### src/rtl/mem_port_arbiter_pkg.sv
// Shared types for the fetch/data memory port arbiter: FSM state encoding,
// the registered memory request record and the fetch byte-enable constant.
package riscv_mem_pkg;

  localparam int MEM_AW  = 32;
  localparam int MEM_DW  = 32;
  localparam int MEM_BEW = MEM_DW / 8;

  localparam logic [MEM_BEW-1:0] BE_ALL = '1;

  typedef enum logic [1:0] {
    IDLE   = 2'd0,
    BUSY_I = 2'd1,
    BUSY_D = 2'd2
  } arb_state_t;

  typedef struct packed {
    logic               we;
    logic [MEM_AW-1:0]  addr;
    logic [MEM_DW-1:0]  wdata;
    logic [MEM_BEW-1:0] be;
  } mem_req_t;

endpackage

### src/rtl/mem_port_arbiter.sv
// Arbitrates the instruction-fetch and data ports onto one variable-latency
// memory port, with fixed data priority, done pulses and a timeout abort.
module mem_port_arbiter
  import riscv_mem_pkg::*;
#(
  parameter int AW      = MEM_AW,
  parameter int DW      = MEM_DW,
  parameter int TIMEOUT = 64
) (
  input  logic          clk,
  input  logic          reset,
  input  logic          if_req,
  input  logic [AW-1:0] if_addr,
  output logic [DW-1:0] if_rdata,
  output logic          if_done,
  output logic          if_stall,
  input  logic          d_req,
  input  logic          d_we,
  input  logic [AW-1:0] d_addr,
  input  logic [DW-1:0] d_wdata,
  input  logic [DW/8-1:0] d_be,
  output logic [DW-1:0] d_rdata,
  output logic          d_done,
  output logic          d_stall,
  output logic          mem_req,
  output logic          mem_we,
  output logic [AW-1:0] mem_addr,
  output logic [DW-1:0] mem_wdata,
  output logic [DW/8-1:0] mem_be,
  input  logic          mem_ready,
  input  logic [DW-1:0] mem_rdata,
  output logic          err,
  output arb_state_t    dbg_state
);

  localparam int BW = DW / 8;
  localparam int CW = (TIMEOUT > 0) ? $clog2(TIMEOUT + 1) : 1;
  localparam logic [CW-1:0] TO_LAST = CW'((TIMEOUT > 0) ? TIMEOUT - 1 : 0);

  // Handshake: a port raises x_req and holds it with its operands stable until
  // the one-cycle x_done pulse; the memory sees mem_req high for the whole
  // access and completes it on the first edge where mem_ready is high.

  arb_state_t          state_q, state_d;
  mem_req_t            mreq_q, mreq_d;
  logic [DW-1:0]       if_rdata_q, if_rdata_d;
  logic [DW-1:0]       d_rdata_q, d_rdata_d;
  logic                if_done_q, if_done_d;
  logic                d_done_q, d_done_d;
  logic                err_q, err_d;
  logic [CW-1:0]       cnt_q, cnt_d;
  logic                timeout_hit;

  assign timeout_hit = (TIMEOUT > 0) && (cnt_q == TO_LAST);

  always_comb begin
    state_d    = state_q;
    mreq_d     = mreq_q;
    if_rdata_d = if_rdata_q;
    d_rdata_d  = d_rdata_q;
    if_done_d  = 1'b0;
    d_done_d   = 1'b0;
    err_d      = err_q;
    cnt_d      = cnt_q;
    unique case (state_q)
      IDLE: begin
        cnt_d = '0;
        // A port whose done is pulsing this cycle is already served; skip it.
        if (d_req && !d_done_q) begin
          mreq_d.we    = d_we;
          mreq_d.addr  = MEM_AW'(d_addr);
          mreq_d.wdata = MEM_DW'(d_wdata);
          mreq_d.be    = MEM_BEW'(d_be);
          state_d      = BUSY_D;
        end else if (if_req && !if_done_q) begin
          mreq_d.we    = 1'b0;
          mreq_d.addr  = MEM_AW'(if_addr);
          mreq_d.wdata = '0;
          mreq_d.be    = BE_ALL;
          state_d      = BUSY_I;
        end
      end
      BUSY_I, BUSY_D: begin
        if (mem_ready || timeout_hit) begin
          state_d = IDLE;
          cnt_d   = '0;
          if (state_q == BUSY_I) begin
            if_done_d  = 1'b1;
            if_rdata_d = mem_ready ? mem_rdata : '0;
          end else begin
            d_done_d = 1'b1;
            if (!mreq_q.we) d_rdata_d = mem_ready ? mem_rdata : '0;
          end
          if (!mem_ready) err_d = 1'b1;
        end else begin
          cnt_d = cnt_q + 1'b1;
        end
      end
      default: state_d = IDLE;
    endcase
  end

  always_ff @(posedge clk) begin
    if (reset) begin
      state_q    <= IDLE;
      mreq_q     <= '0;
      if_rdata_q <= '0;
      d_rdata_q  <= '0;
      if_done_q  <= 1'b0;
      d_done_q   <= 1'b0;
      err_q      <= 1'b0;
      cnt_q      <= '0;
    end else begin
      state_q    <= state_d;
      mreq_q     <= mreq_d;
      if_rdata_q <= if_rdata_d;
      d_rdata_q  <= d_rdata_d;
      if_done_q  <= if_done_d;
      d_done_q   <= d_done_d;
      err_q      <= err_d;
      cnt_q      <= cnt_d;
    end
  end

  assign mem_req   = (state_q != IDLE);
  assign mem_we    = mreq_q.we;
  assign mem_addr  = AW'(mreq_q.addr);
  assign mem_wdata = DW'(mreq_q.wdata);
  assign mem_be    = BW'(mreq_q.be);

  assign if_rdata  = if_rdata_q;
  assign d_rdata   = d_rdata_q;
  assign if_done   = if_done_q;
  assign d_done    = d_done_q;
  assign err       = err_q;
  assign dbg_state = state_q;

  // Stalls depend only on the request inputs and registered done pulses.
  assign if_stall  = if_req & ~if_done_q;
  assign d_stall   = d_req & ~d_done_q;

endmodule

### config.mk
export PLATFORM = asap7
export DESIGN_NAME = mem_port_arbiter
export DESIGN_NICKNAME = d
export VERILOG_FILES = /design/src/rtl/mem_port_arbiter_pkg.sv /design/src/rtl/mem_port_arbiter.sv
export SDC_FILE = /design/constraint.sdc
export NUM_CORES = 1
export LEC_CHECK = 0
export ABC_AREA = 1
export BUFFER_PORTS_ARGS = -buffer_cell BUFx4_ASAP7_75t_R
export CAP_MARGIN = 20
export CORE_MARGIN = 1
export CORE_UTILIZATION = 47
export CORNER = BC
export CTS_CLUSTER_DIAMETER = 15
export CTS_CLUSTER_SIZE = 12
export DETAILED_ROUTE_END_ITERATION = 10
export HOLD_SLACK_MARGIN = 10.0
export PLACE_DENSITY = 0.89
export SYNTH_ARGS = -nofsm -noshare
export SYNTH_HDL_FRONTEND = slang
export SYNTH_SLANG_ARGS = --single-unit
### constraint.sdc
# times in ps, capacitances in fF
create_clock -name clk -period 169 [get_ports clk]
set_input_delay 0 -clock clk [delete_from_list [all_inputs] [get_ports clk]]
set_output_delay 0 -clock clk [all_outputs]
set_load 2 [all_outputs]
Word-level counts from Yosys, hierarchy flattened --
Cells that the tools add are included.
Cells by class: add/subtract/negate cells 1, equal/unequal tests 5, multiplexer cells 11, bitwise gates (word level) 9, reduce and logical (&&, ||, !) cells 16
Operator list (count):
- 69-bit 2-to-1 mux | 2
- 32-bit 2-to-1 mux | 1
- 7-bit case mux with 2 select lines | 1
- 7-bit by 1-bit adder with 7-bit output (second input constant) | 1
- 7-bit by 6-bit equality test with 1-bit output (second input constant) | 1
- 7-bit 2-to-1 mux | 1
- 1-bit NOT | 7
- 2-bit 2-to-1 mux | 3
- 3-bit AND reduction | 2
- 2-bit nonzero test | 3
- 2-bit case mux with 2 select lines | 1
- 2-bit AND reduction | 2
- 4-bit AND reduction | 1
- 3-bit != test (second input constant) | 1
- 3-bit OR reduction | 1
- 1-bit AND | 2
- 2-bit by 1-bit equality test with 1-bit output (second input constant) | 1
- 2-bit equality test (second input constant) | 1
- 1-bit logical AND | 2
- 1-bit logical NOT | 2
- 2-bit logical NOT | 1
- 1-bit 2-to-1 mux | 2
- 2-bit != test (second input constant) | 1
- 2-bit OR reduction | 1
- 1-bit logical OR | 1
Storage, ports and cells: bits in registers 145, output and inout bits 141, word-level logic and storage cells 53

Logic depth before layout (Yosys ltp) --
Gate-level depths: netlist of the first run.
depth in word-level cells 5, gate-level depth with buffers 9, depth with buffers taken out 8

Worst setup path before layout of the first run --
Ideal clock, no wire load.
path kind register -> register, from register cnt_q[0], to register d_rdata_q[2] (netlist: d_rdata[2]), setup time 15.4 ps, data arrival time 165.6 ps, required time 153.6 ps, setup slack -12.0 ps, cell stages (with the launch flop) 9, period minus slack after synthesis 181.0 ps, cells stage by stage DFFHQNx1 NOR2x2 NAND2x1 OAI21x1 BUFx4f NAND3x2 BUFx6f OAI21x1 NOR2x1
On the way: cells in the longest elaborated chain, start to end 3
Ends and longest elaborated chain:
- from (decl) | line mem_port_arbiter.sv:51 | logic [CW-1:0] cnt_q, cnt_d;
- from (signal assigned) | line mem_port_arbiter.sv:121 | cnt_q <= cnt_d;
- 7-bit by 6-bit equality test with 1-bit output | line mem_port_arbiter.sv:54 | assign timeout_hit = (TIMEOUT > 0) && (cnt_q == TO_LAST);
- 1-bit logical OR | line mem_port_arbiter.sv:84 | if (mem_ready || timeout_hit) begin
- 4-bit AND reduction (no source line)
- to (signal assigned) | line mem_port_arbiter.sv:117 | d_rdata_q <= d_rdata_d;
- to (decl) | line mem_port_arbiter.sv:47 | logic [DW-1:0] d_rdata_q, d_rdata_d;
Every way passes these cells. A chain may end at the register's enable or synchronous reset.

Worst setup path in the final report of the first run --
from register state_q[1] (netlist: dbg_state[1]), to register if_rdata_q[6] (netlist: if_rdata[6])
On the way: cells in the longest elaborated chain, start to end 3, elaborated cells on any way between the ends 4, those cells by class eq/ne (2); reduce/logical (2)
Ends and longest elaborated chain:
- from (decl) | line mem_port_arbiter.sv:44 | arb_state_t state_q, state_d;
- from (signal assigned) | line mem_port_arbiter.sv:114 | state_q <= state_d;
- 2-bit by 1-bit equality test with 1-bit output or 2-bit equality test (tied branches) | line mem_port_arbiter.sv:65, mem_port_arbiter.sv:87
- 2-bit OR reduction | line mem_port_arbiter.sv:65 | unique case (state_q)
- 3-bit AND reduction (no source line) *
- to (signal assigned) | line mem_port_arbiter.sv:116 | if_rdata_q <= if_rdata_d;
- to (decl) | line mem_port_arbiter.sv:46 | logic [DW-1:0] if_rdata_q, if_rdata_d;
Every way passes the cells marked *; elsewhere a longest branch is shown, timed or not.

==> metrics.cfg, run 1 <==
[outcome]
status=finished, violations left
violations=setup timing

[floorplanning]
fp-row-count=53
fp.dieArea_um2=276
fp.dieH_um=16.6
initial_core_util=0.482
core_um2=209
die_w_um=16.6
ios=279

[grt]
grt_max_degree=65
grt_pass1_vias=9335
grt_overflow=0
grt_pass1_wl_um=4810
grt_usage=0.136

[setup_path]
critical_path_class=flip-flop to flip-flop
start_kind=flip-flop
cp_cell_sequence=INVx4 > NOR2x2 > BUFx10 > AO21x1 > AOI21x1
max_stage_delay_ps=47
r2r_slack_ps=-32
cp_max_fo=64
cp-end-kind=flip-flop
critPathBufInv=2
slowest_stage=DFFHQNx2
critical_path_arrival_ps=248
crit_required_ps=216
crit_family=flip-flops

[drt]
dr_wl_m4_um=655
vias=11892
routedWlPerCell_um=2.46
dr_wl_m3_um=2110
totalWireLength_um=4330
drtAntennaViolNets=0
via_per_inst=6.75
drtPass1Iterations=4
wl_m2_um=1330
drtIter0Drc=197
route.detailed.drc=0

[yosys]
syn_inst=826
syn-num-nets=964
synth.distinct_cells=26
synth_top_area_cell=DFFHQNx1
yosysMostFrequentCell=INVx1
yosysSeqAreaShare=0.420
yosys-top-cells-area=DFFHQNx1 42%, AND2x2 8.5%, OA21x2 7.7%, INVx1 6.4%, AO21x1 6.0%
yosys-top-cells-count=147 x INVx1, 145 x DFFHQNx1, 98 x AND2x2
synth_area_um2=101
synth_seq_cells=145
synthFlopType=DFFHQNx1
synthDominantCellAreaShare=0.420
yosysWarningCount=1
synthArstFlopShare=0
avgSynthCellArea_um2=0.122

[sta]
fmax_mhz=4980
fin_crit_sh=1.19
layout_min_cycle_time_ps=201
finClkSkew_ps=5.94
finalHoldViolations=0
worst_slack_ps=-32.0
rsz0062_at_grt=yes
maxSlewHeadroom=0.432
slew_viol_final=0
worst_pin_slew_ps=182
finalSetupViolCount=139

[layout]
area_growth_pct=78.6
seq_area_um2=42.3
n_fill_cell=525
drive_gt1_frac=0.679
multi_input_comb_area_um2=48.4
design_area_um2=180
antenna_cells=0
layout.nets=1782

[job]
drv_cap=0

[clocking]
cts_tree=done
cts_num_sinks=145
clockBufferDepth=2
cts_max_level=4
cts-buffers-inserted=17
clock-root-buffer=BUFx4
clkLatencyLatePin_ps=63
path_clk_slew_ps=12

[placed_design]
gp_congestion=0.549
dpl_cell_area_um2=133
port-buffer-count=278
post-place-ws_ps=-7.94
dp_hpwl_um=1830

[power]
ir_worst_vdd_v=0.0111
leakage_nw=120
pwr_density_cell_nw_per_um2=23900

[hold_path]
hp-class=primary input to flip-flop

==> cell families (layout without fill, tap and decap cells) <==
| kind of cell | count (synthesis) | count (layout) | synth area share |
|---|---|---|---|
| XOR/XNOR | 3 | 3 | 0.00478 |
| AO/OA/AOI/OAI | 244 | 244 | 0.257 |
| flip-flops | 145 | 145 | 0.420 |
| AND/OR/NAND/NOR | 228 | 228 | 0.205 |
| buffers and inverters | 206 | 1036 | 0.113 |
==> through the flow <==
step	setup TNS, ps	instances	power [mW]	hold WS [ps]	utilization
floorplan	-216	826	2.18	13.1	-
global placement	-389	1201	2.55	33.3	0.636
detailed placement	-540	1201	2.56	33.6	0.636
CTS	-151	1496	4.00	-26.1	0.758
global route	-2127	1762	4.36	11.2	0.861
finish	-1774	1762	4.29	11.7	0.861
==> path summary, 6_finish.rpt <==
path,depth (start not counted),to,start
worst min register to register,2,cnt_q[6],cnt_q[6]
worst min-delay path,7,d_rdata[18],mem_rdata[18]
worst max-delay path,5,if_rdata[6],dbg_state[1]
worst max register to register,5,if_rdata[6],dbg_state[1]
==> final cells by class <==
cell class / instances / share of cell area
Timing Repair Buffer: 855 / 0.412
Multi-Input combinational cell: 475 / 0.269
Sequential cell: 145 / 0.235
Inverter: 150 / 0.0379
Clock buffer: 21 / 0.0235
Tap cell: 106 / 0.0172
Clock inverter: 10 / 0.00503
==> repair_timing <==
| item | in CTS | in global routing |
|---|---|---|
| pin swaps | 22 | 49 |
| hold endpoints to repair | 139 | 88 |
| setup endpoints to repair | 99 | 141 |
| setup buffers | 8 | 9 |
| hold buffers | 250 | 253 |
| resized for setup | 29 | 74 |
| gates cloned | 6 | 7 |
==> layer usage <==
| metal | track usage | part of all wire | vias to the layer above |
|---|---|---|---|
| M1 | - | - | 4203 |
| M2 | 0.281 | 0.31 | 6083 |
| M3 | 0.282 | 0.49 | 1368 |
| M4 | 0.0647 | 0.15 | 238 |
| M5 | 0.0316 | 0.055 | 0 |
| M6 | 0 | 0 | 0 |
| M7 | 0 | 0 | - |
==> sequential cells by signal, summed over array words and instances, names as in the netlist <==
name / cells
mem_be: 4
cnt_q: 7
mem_addr: 32
if_rdata: 32
mem_we: 1
d_rdata: 32
mem_wdata: 32
dbg_state: 2
err: 1
d_done: 1
if_done: 1
==> cells in the final DEF, fill, tap and decap left out, types with 3 or more instances in the layout <==
cell type	n
AND2x2	98
AO21x1	68
AO22x1	6
AO22x2	27
AOI21x1	47
BUFx10	17
BUFx2	506
BUFx3	36
BUFx4	277
BUFx6f	35
DFFHQNx1	144
INVx1	142
INVx3	8
INVx4	3
INVx5	3
NAND2x1	55
NAND2x2	17
NOR2x1	45
NOR2x2	7
OA21x2	76
OAI21x1	19
==> worst register-to-register path, stage by stage (launching register included) <==
cell      delay (ps)
DFFHQNx2          47
INVx4             13
NOR2x2            14
BUFx10            25
AO21x1            76
AOI21x1           10
==> power breakdown <==
| group | switching, mW | internal, mW |
|---|---|---|
| Combinational | 0.648 | 0.832 |
| Clock | 0.575 | 0.737 |
| Sequential | 0.0461 | 1.46 |
| Total | 1.27 | 3.03 |
No activity file was read; power rests on OpenSTA's default activity.
==> run 2, diff against run 1 <==
==> constraint.sdc (replaced) <==
# times in ps, capacitances in fF
create_clock -name clk -period 169 [get_ports clk]
set_input_delay 42.25 -clock clk [delete_from_list [all_inputs] [get_ports clk]]
set_output_delay 42.25 -clock clk [all_outputs]
set_load 2 [all_outputs]
==> run 2 against run 1 <==
Compared with the run above:
- the run still ends with setup timing unresolved
- combinational power decreased by 3%
- register-to-register slack better by 2 ps
- critical path depth grew 6
- flip-flop and latch count is the same
- maximum frequency up 1.2%
- design area down 10%
- worst hold slack better by 0.81 ps
- sequential power hardly changed
- largest power group unchanged
==> metrics.cfg, run 2 (synthesis gave the netlist of run 1 again) <==
[clocking]
clockBufferDepth=2  ; unchanged
cts-buffers-inserted=17  ; unchanged
clock-root-buffer=BUFx4
cts_max_level=4  ; unchanged
cts_tree=done
cts_num_sinks=145  ; unchanged
path_clk_slew_ps=14  ; +2 ps
clkLatencyLatePin_ps=61  ; -2 ps

[hold_path]
hp-class=primary input to flip-flop
min-delay-start=mem_rdata[15]
hold_end=if_rdata[15]
whs_path_depth=4  ; -3

[placed_design]
port-buffer-count=278  ; unchanged
post-place-ws_ps=-11.9  ; -3.96 ps
placedCellCount=1199  ; -0.17%
dp_hpwl_um=1830  ; about the same
gp_congestion=0.558  ; +1.7%

[power]
p_sw_mw=1.26  ; -0.80%
pwr_density_cell_nw_per_um2=27200  ; +14%
cellInternalPower_mw=3.14  ; +3.7%
ir_worst_vdd_v=0.0101  ; -8.3%
p_seq_frac=0.341  ; -0.009
leakage_nw=119  ; -1.2%
pwr-share-comb=0.329  ; -0.016
swShare=0.286  ; -0.00908
power.share.clock=0.330  ; +0.024

[setup_path]
slowest_stage=DFFHQNx2
crit_required_ps=216  ; about the same
reg2reg_depth=11  ; +6
r2r_slack_ps=-30  ; +2 ps
cp_cell_sequence=BUFx6f > INVx5 > BUFx6f > NOR2x2 > INVx2 > NAND2x2 > NAND2x2 > NOR2x2 > BUFx12f > NAND2x1 > AOI21x1
critical_path_arrival_ps=245  ; -3 ps
critical_path_class=flip-flop to flip-flop
reg2reg_to=d_rdata[13]
r2r_start=dbg_state[1]
cp-end-kind=flip-flop
cp_max_fo=10  ; -84%
start_kind=flip-flop
max_stage_delay_ps=43  ; -4 ps

[job]
drv_cap=0  ; unchanged

[sta]
maxSlewHeadroom=0.559  ; +0.127
slew_viol_final=0  ; unchanged
worst_slack_ps=-29.6  ; +2.38 ps
worst_pin_slew_ps=141  ; -40.7 ps
layout_min_cycle_time_ps=199  ; -2.38 ps
finalHoldViolations=0  ; unchanged
rsz0062_at_grt=yes
finClkSkew_ps=3.14  ; -2.80 ps
finalSetupViolCount=165  ; +19%
fin_crit_sh=1.18  ; -0.0141
fmax_mhz=5040  ; +1.2%

[drt]
vias=9189  ; -23%
routedWlPerCell_um=2.35  ; -4.4%
wl_m2_um=1060  ; -20%
totalWireLength_um=3260  ; -25%
drtPass1Iterations=4  ; unchanged
dr_wl_m4_um=524  ; -20%
drtAntennaViolNets=0  ; unchanged
dr_wl_m3_um=1590  ; -25%
via_per_inst=6.62  ; -1.9%
route.detailed.drc=0  ; unchanged
drtIter0Drc=174  ; -12%

[floorplanning]
core_um2=209  ; unchanged
fp-row-count=53  ; unchanged
fp.dieArea_um2=276  ; unchanged
fp.dieH_um=16.6  ; unchanged
die_w_um=16.6  ; unchanged
ios=279  ; unchanged
initial_core_util=0.482  ; unchanged

[layout]
n_fill_cell=813  ; +55%
drive_gt1_frac=0.621  ; -0.0584
area_growth_pct=60.5
final_cell_count_no_fill=1388  ; -21%
antenna_cells=0  ; unchanged
most-common-layout-cells=144 x DFFHQNx1, 138 x BUFx4, 120 x BUFx3
final_common_cell=DFFHQNx1
layout.nets=1407  ; -21%

[outcome]
status=finished, violations left
violations=setup timing

[grt]
grt_pass1_vias=8162  ; -13%
grt_pass1_wl_um=4280  ; -11%
grt_overflow=0  ; unchanged
grt_max_degree=49  ; -25%
grt_usage=0.121  ; -0.0144

==> run 2: cell count changes in the layout (fill, tap and decap cells not counted), sizes merged <==
| cell | before | now |
|---|---|---|
| BUF | 876 | 501 |
| INV | 160 | 161 |
==> run 2: power by group through the flow <==
| stage | clock network, mW | logic (mW) | registers, mW |
|---|---|---|---|
| 2_1_floorplan | 0 | 0.649 | 1.53 |
| 3_3_place_gp | 0 | 1.02 | 1.53 |
| 3_5_place_dp | 0 | 1.03 | 1.53 |
| 4_1_cts | 1.45 | 1.24 | 1.49 |
| 5_1_grt | 1.50 | 1.48 | 1.50 |
| 6_report | 1.45 | 1.44 | 1.50 |
==> run 2: worst max-delay path by stage <==
stage / startpoint / endpoint / slack [ps] / cells after the start
finish: dbg_state[1] / d_rdata[13] / -30 / 11
detailed placement: dbg_state[0] / d_rdata[14] / -12 / 8
global route: dbg_state[1] / d_rdata[15] / -36 / 11
global placement: mem_ready / d_rdata[3] / -9 / 8
CTS: d_done / d_stall / -28 / 4
floorplan: cnt_q[0] / d_rdata[10] / -7 / 8
==> run 2: routing by layer <==
layer | up-vias | global-route usage
M1 | 3454 | -
M4 | 119 | 0.0786
M2 | 4841 | 0.256
M7 | - | 0
M3 | 773 | 0.230
M6 | 0 | 0
M5 | 2 | 0.0309
==> run 2: timing repair <==
action | in CTS | in global routing
pin swaps | 59 | 52
hold buffers | 3 | 26
resized for setup | 224 | 124
setup buffers | 64 | 45
endpoints found under the hold margin | 3 | 26
endpoints found under the setup margin | 258 | 280
gates cloned | 11 | 13
==> run 2: metrics by stage <==
stage / utilization / power [mW] / hold WS (ps) / instance area [µm²] / TNS [ps]
floorplan: - / 2.18 / 43.4 / 101 / -216
global placement: 0.637 / 2.55 / 44.1 / 133 / -818
detailed placement: 0.637 / 2.56 / 44.9 / 133 / -978
CTS: 0.722 / 4.19 / 10.6 / 151 / -1887
global route: 0.774 / 4.48 / 9.74 / 161 / -3781
finish: 0.774 / 4.39 / 12.5 / 161 / -2559
==> run 2: cell type report <==
class	instances	area, µm²	area share
clock buffers	21	4.80	0.0297
clock inverters	11	1.06	0.00659
inverters	150	7.12	0.0441
multi-input cells	475	49.4	0.306
flip-flops and latches	145	42.3	0.262
well taps	106	3.09	0.0191
repair buffers	480	53.7	0.333
==> run 2: critical path: cells and delay by family (launching register included) <==
family | cells | cell delay, ps
AND/OR/NAND/NOR | 5 | 65
AO/OA/AOI/OAI | 1 | 9
buffers and inverters | 5 | 59
flip-flops | 1 | 43
==> run 3, diff against run 2 <==
--- a/config.mk
+++ b/config.mk
@@ -9,13 +9,13 @@
 export BUFFER_PORTS_ARGS = -buffer_cell BUFx4_ASAP7_75t_R
 export CAP_MARGIN = 20
 export CORE_MARGIN = 1
-export CORE_UTILIZATION = 47
+export CORE_UTILIZATION = 37
 export CORNER = BC
 export CTS_CLUSTER_DIAMETER = 15
 export CTS_CLUSTER_SIZE = 12
 export DETAILED_ROUTE_END_ITERATION = 10
 export HOLD_SLACK_MARGIN = 10.0
-export PLACE_DENSITY = 0.89
+export PLACE_DENSITY = 0.75
 export SYNTH_ARGS = -nofsm -noshare
 export SYNTH_HDL_FRONTEND = slang
 export SYNTH_SLANG_ARGS = --single-unit
==> run 3 against run 2 <==
Compared with the run above:
- the run still ends with setup timing unresolved
- design area shrank 1.2%
- power down 1.3%
- count of clock-buffer cells in the layout grew 2
- maximum frequency grew 0.87%
- combinational power shrank 8%
- sequential power is essentially flat
- final cell count is 0.14% higher
- critical path depth down 1
- critical endpoint is now d_rdata[9]
- largest power group is now the clock network
==> metrics.cfg, run 3 (synthesis gave the netlist of run 1 again) <==
[drt]
drtAntennaViolNets=0  ; unchanged
drtPass1Iterations=4  ; unchanged
route.detailed.drc=0  ; unchanged
vias=8568  ; -6.8%
routedWlPerCell_um=2.05  ; -13%
via_per_inst=6.16  ; -6.9%
drtIter0Drc=147  ; -16%
totalWireLength_um=2840  ; -13%

[grt]
grt_pass1_vias=7818  ; -4.2%
grt_overflow=0  ; unchanged
grt_max_degree=49  ; unchanged
grt_usage=0.0939  ; -0.0273
grt_pass1_wl_um=4100  ; -4.1%

[floorplanning]
fp.dieArea_um2=342  ; +24%
ios=279  ; unchanged
fp-row-count=60  ; +13%
initial_core_util=0.378  ; -0.104
core_um2=266  ; +27%
fp.dieH_um=18.5  ; +11%
die_w_um=18.5  ; +11%

[sta]
fmax_mhz=5080  ; +0.87%
slew_viol_final=0  ; unchanged
finalSetupViolCount=149  ; -9.7%
maxSlewHeadroom=0.559  ; about the same
worst_hold_slack_ps=12.4  ; -0.105 ps
finalHoldViolations=0  ; unchanged
worst_pin_slew_ps=141  ; -0.0839 ps
layout_min_cycle_time_ps=197  ; -1.71 ps
worst_slack_ps=-27.9  ; +1.71 ps
finClkSkew_ps=3.19  ; +0.0462 ps
rsz0062_at_grt=yes
fin_crit_sh=1.17  ; -0.0101

[setup_path]
crit_family=buffers and inverters
crit_required_ps=217  ; about the same
r2r_start=dbg_state[1]
critPathBufInv=5  ; unchanged
reg2reg_depth=10  ; -1
reg2reg_to=d_rdata[9]
start_kind=flip-flop
r2r_slack_ps=-28  ; +2 ps
critical_path_class=flip-flop to flip-flop
slowest_stage=DFFHQNx2
max_stage_delay_ps=49  ; +5 ps
cp-end-kind=flip-flop
cp_cell_sequence=INVx4 > BUFx6f > NOR2x2 > INVx2 > NAND2x2 > BUFx6f > NAND3x2 > BUFx6f > NAND2x2 > AOI21x1
cp_max_fo=7  ; -3
crit_top_cell=BUFx6f
critical_path_arrival_ps=245  ; about the same

[power]
swShare=0.278  ; -0.00849
p_seq_frac=0.344  ; +0.003
p_sw_mw=1.21  ; -4.2%
ir_worst_vdd_v=0.0120  ; +18%
pwr-share-comb=0.304  ; -0.025
pwr_density_cell_nw_per_um2=27200  ; about the same
cellInternalPower_mw=3.13  ; -0.13%
total_power_mw=4.34  ; -1.3%
leakage_nw=115  ; -2.6%
power.share.clock=0.352  ; +0.022

[layout]
layout.nets=1395  ; -0.85%
final_common_cell=DFFHQNx1
area_growth_pct=58.6
design_area_um2=159  ; -1.2%
seq_area_um2=42.3  ; unchanged
final_cell_count_no_fill=1390  ; +0.14%
n_fill_cell=1267  ; +56%
antenna_cells=0  ; unchanged
most-common-layout-cells=144 x DFFHQNx1, 138 x BUFx4, 123 x BUFx4f
drive_gt1_frac=0.593  ; -0.0280
multi_input_comb_area_um2=49.2  ; -0.35%

[hold_path]
min-delay-start=mem_rdata[3]
whs_path_depth=4  ; unchanged
hp-class=primary input to flip-flop
hold_end=d_rdata[3]

[job]
drv_cap=0  ; unchanged

[clocking]
clockBufferDepth=2  ; unchanged
cts_tree=done
path_clk_slew_ps=14  ; about the same
cts_max_level=4  ; unchanged
clock-root-buffer=BUFx4
cts_num_sinks=145  ; unchanged
clkLatencyLatePin_ps=61  ; about the same
cts-buffers-inserted=17  ; unchanged

[outcome]
status=finished, violations left
violations=setup timing

[placed_design]
placedCellCount=1213  ; +1.2%
port-buffer-count=278  ; unchanged
dp_hpwl_um=1910  ; +4.3%
dpl_cell_area_um2=133  ; +0.13%
gp_congestion=0.536  ; -4.0%

[run 3: layer usage]
layer / global-route usage / vias up / wire length, µm / share of wire
M4: 0.0510 / 107 / 390 / 0.14
M1: - / 3431 / - / -
M3: 0.167 / 570 / 1250 / 0.44
M7: 0 / - / 0 / 0
M2: 0.223 / 4460 / 1120 / 0.39
M5: 0.0229 / 0 / 85 / 0.030
M6: 0 / 0 / 0 / 0
[run 3: layout make-up]
| class | instances | share of cell area |
|---|---|---|
| clock buffer | 23 | 0.0330 |
| sequential | 145 | 0.265 |
| clock inverter | 9 | 0.00969 |
| multi-input combinational | 475 | 0.309 |
| inverter | 150 | 0.0440 |
| tap | 120 | 0.0219 |
| timing repair buffer | 468 | 0.318 |
[run 3: power by group through the flow]
stage                     clock [mW]  sequential [mW]  combinational (mW)
final                           1.53             1.49                1.32
after global routing            1.58             1.49                1.37
after CTS                       1.54             1.49                1.20
after detailed placement           0             1.53                1.03
after global placement             0             1.53                1.02
after floorplan                    0             1.53               0.649
[run 3: what timing repair did]
| action | CTS | global route |
|---|---|---|
| pin swaps | 38 | 26 |
| endpoints found under the hold margin | 3 | 26 |
| setup endpoints to repair | 227 | 284 |
| hold buffers | 3 | 26 |
| setup buffers | 66 | 39 |
| resized for setup | 202 | 83 |
| gates cloned | 7 | 6 |
[run 3: worst register-to-register path, stage by stage, from the launching register on]
cell and delay [ps]:
DFFHQNx2 49, INVx4 9, BUFx6f 14, NOR2x2 10
INVx2 9, NAND2x2 10, BUFx6f 16, NAND3x2 21
BUFx6f 26, NAND2x2 12, AOI21x1 8
[run 3: per-stage QoR]
step | setup TNS, ps | setup WS [ps] | util
after floorplan | -216 | -7.42 | -
after global placement | -608 | -8.40 | 0.500
after detailed placement | -634 | -10.2 | 0.500
after CTS | -938 | -28.1 | 0.568
after global routing | -2731 | -33.9 | 0.600
final | -1424 | -27.9 | 0.600
[run 3: how the worst max path moves through the flow]
stage / from / endpoint / slack, ps / depth (start not counted)
5_1_grt: dbg_state[1] / mem_req / -34 / 3
3_5_place_dp: mem_ready / d_rdata[3] / -10 / 8
4_1_cts: dbg_state[1] / mem_req / -28 / 3
2_1_floorplan: cnt_q[0] / d_rdata[10] / -7 / 8
3_3_place_gp: mem_ready / d_rdata[3] / -8 / 8
6_report: dbg_state[1] / d_rdata[9] / -28 / 10
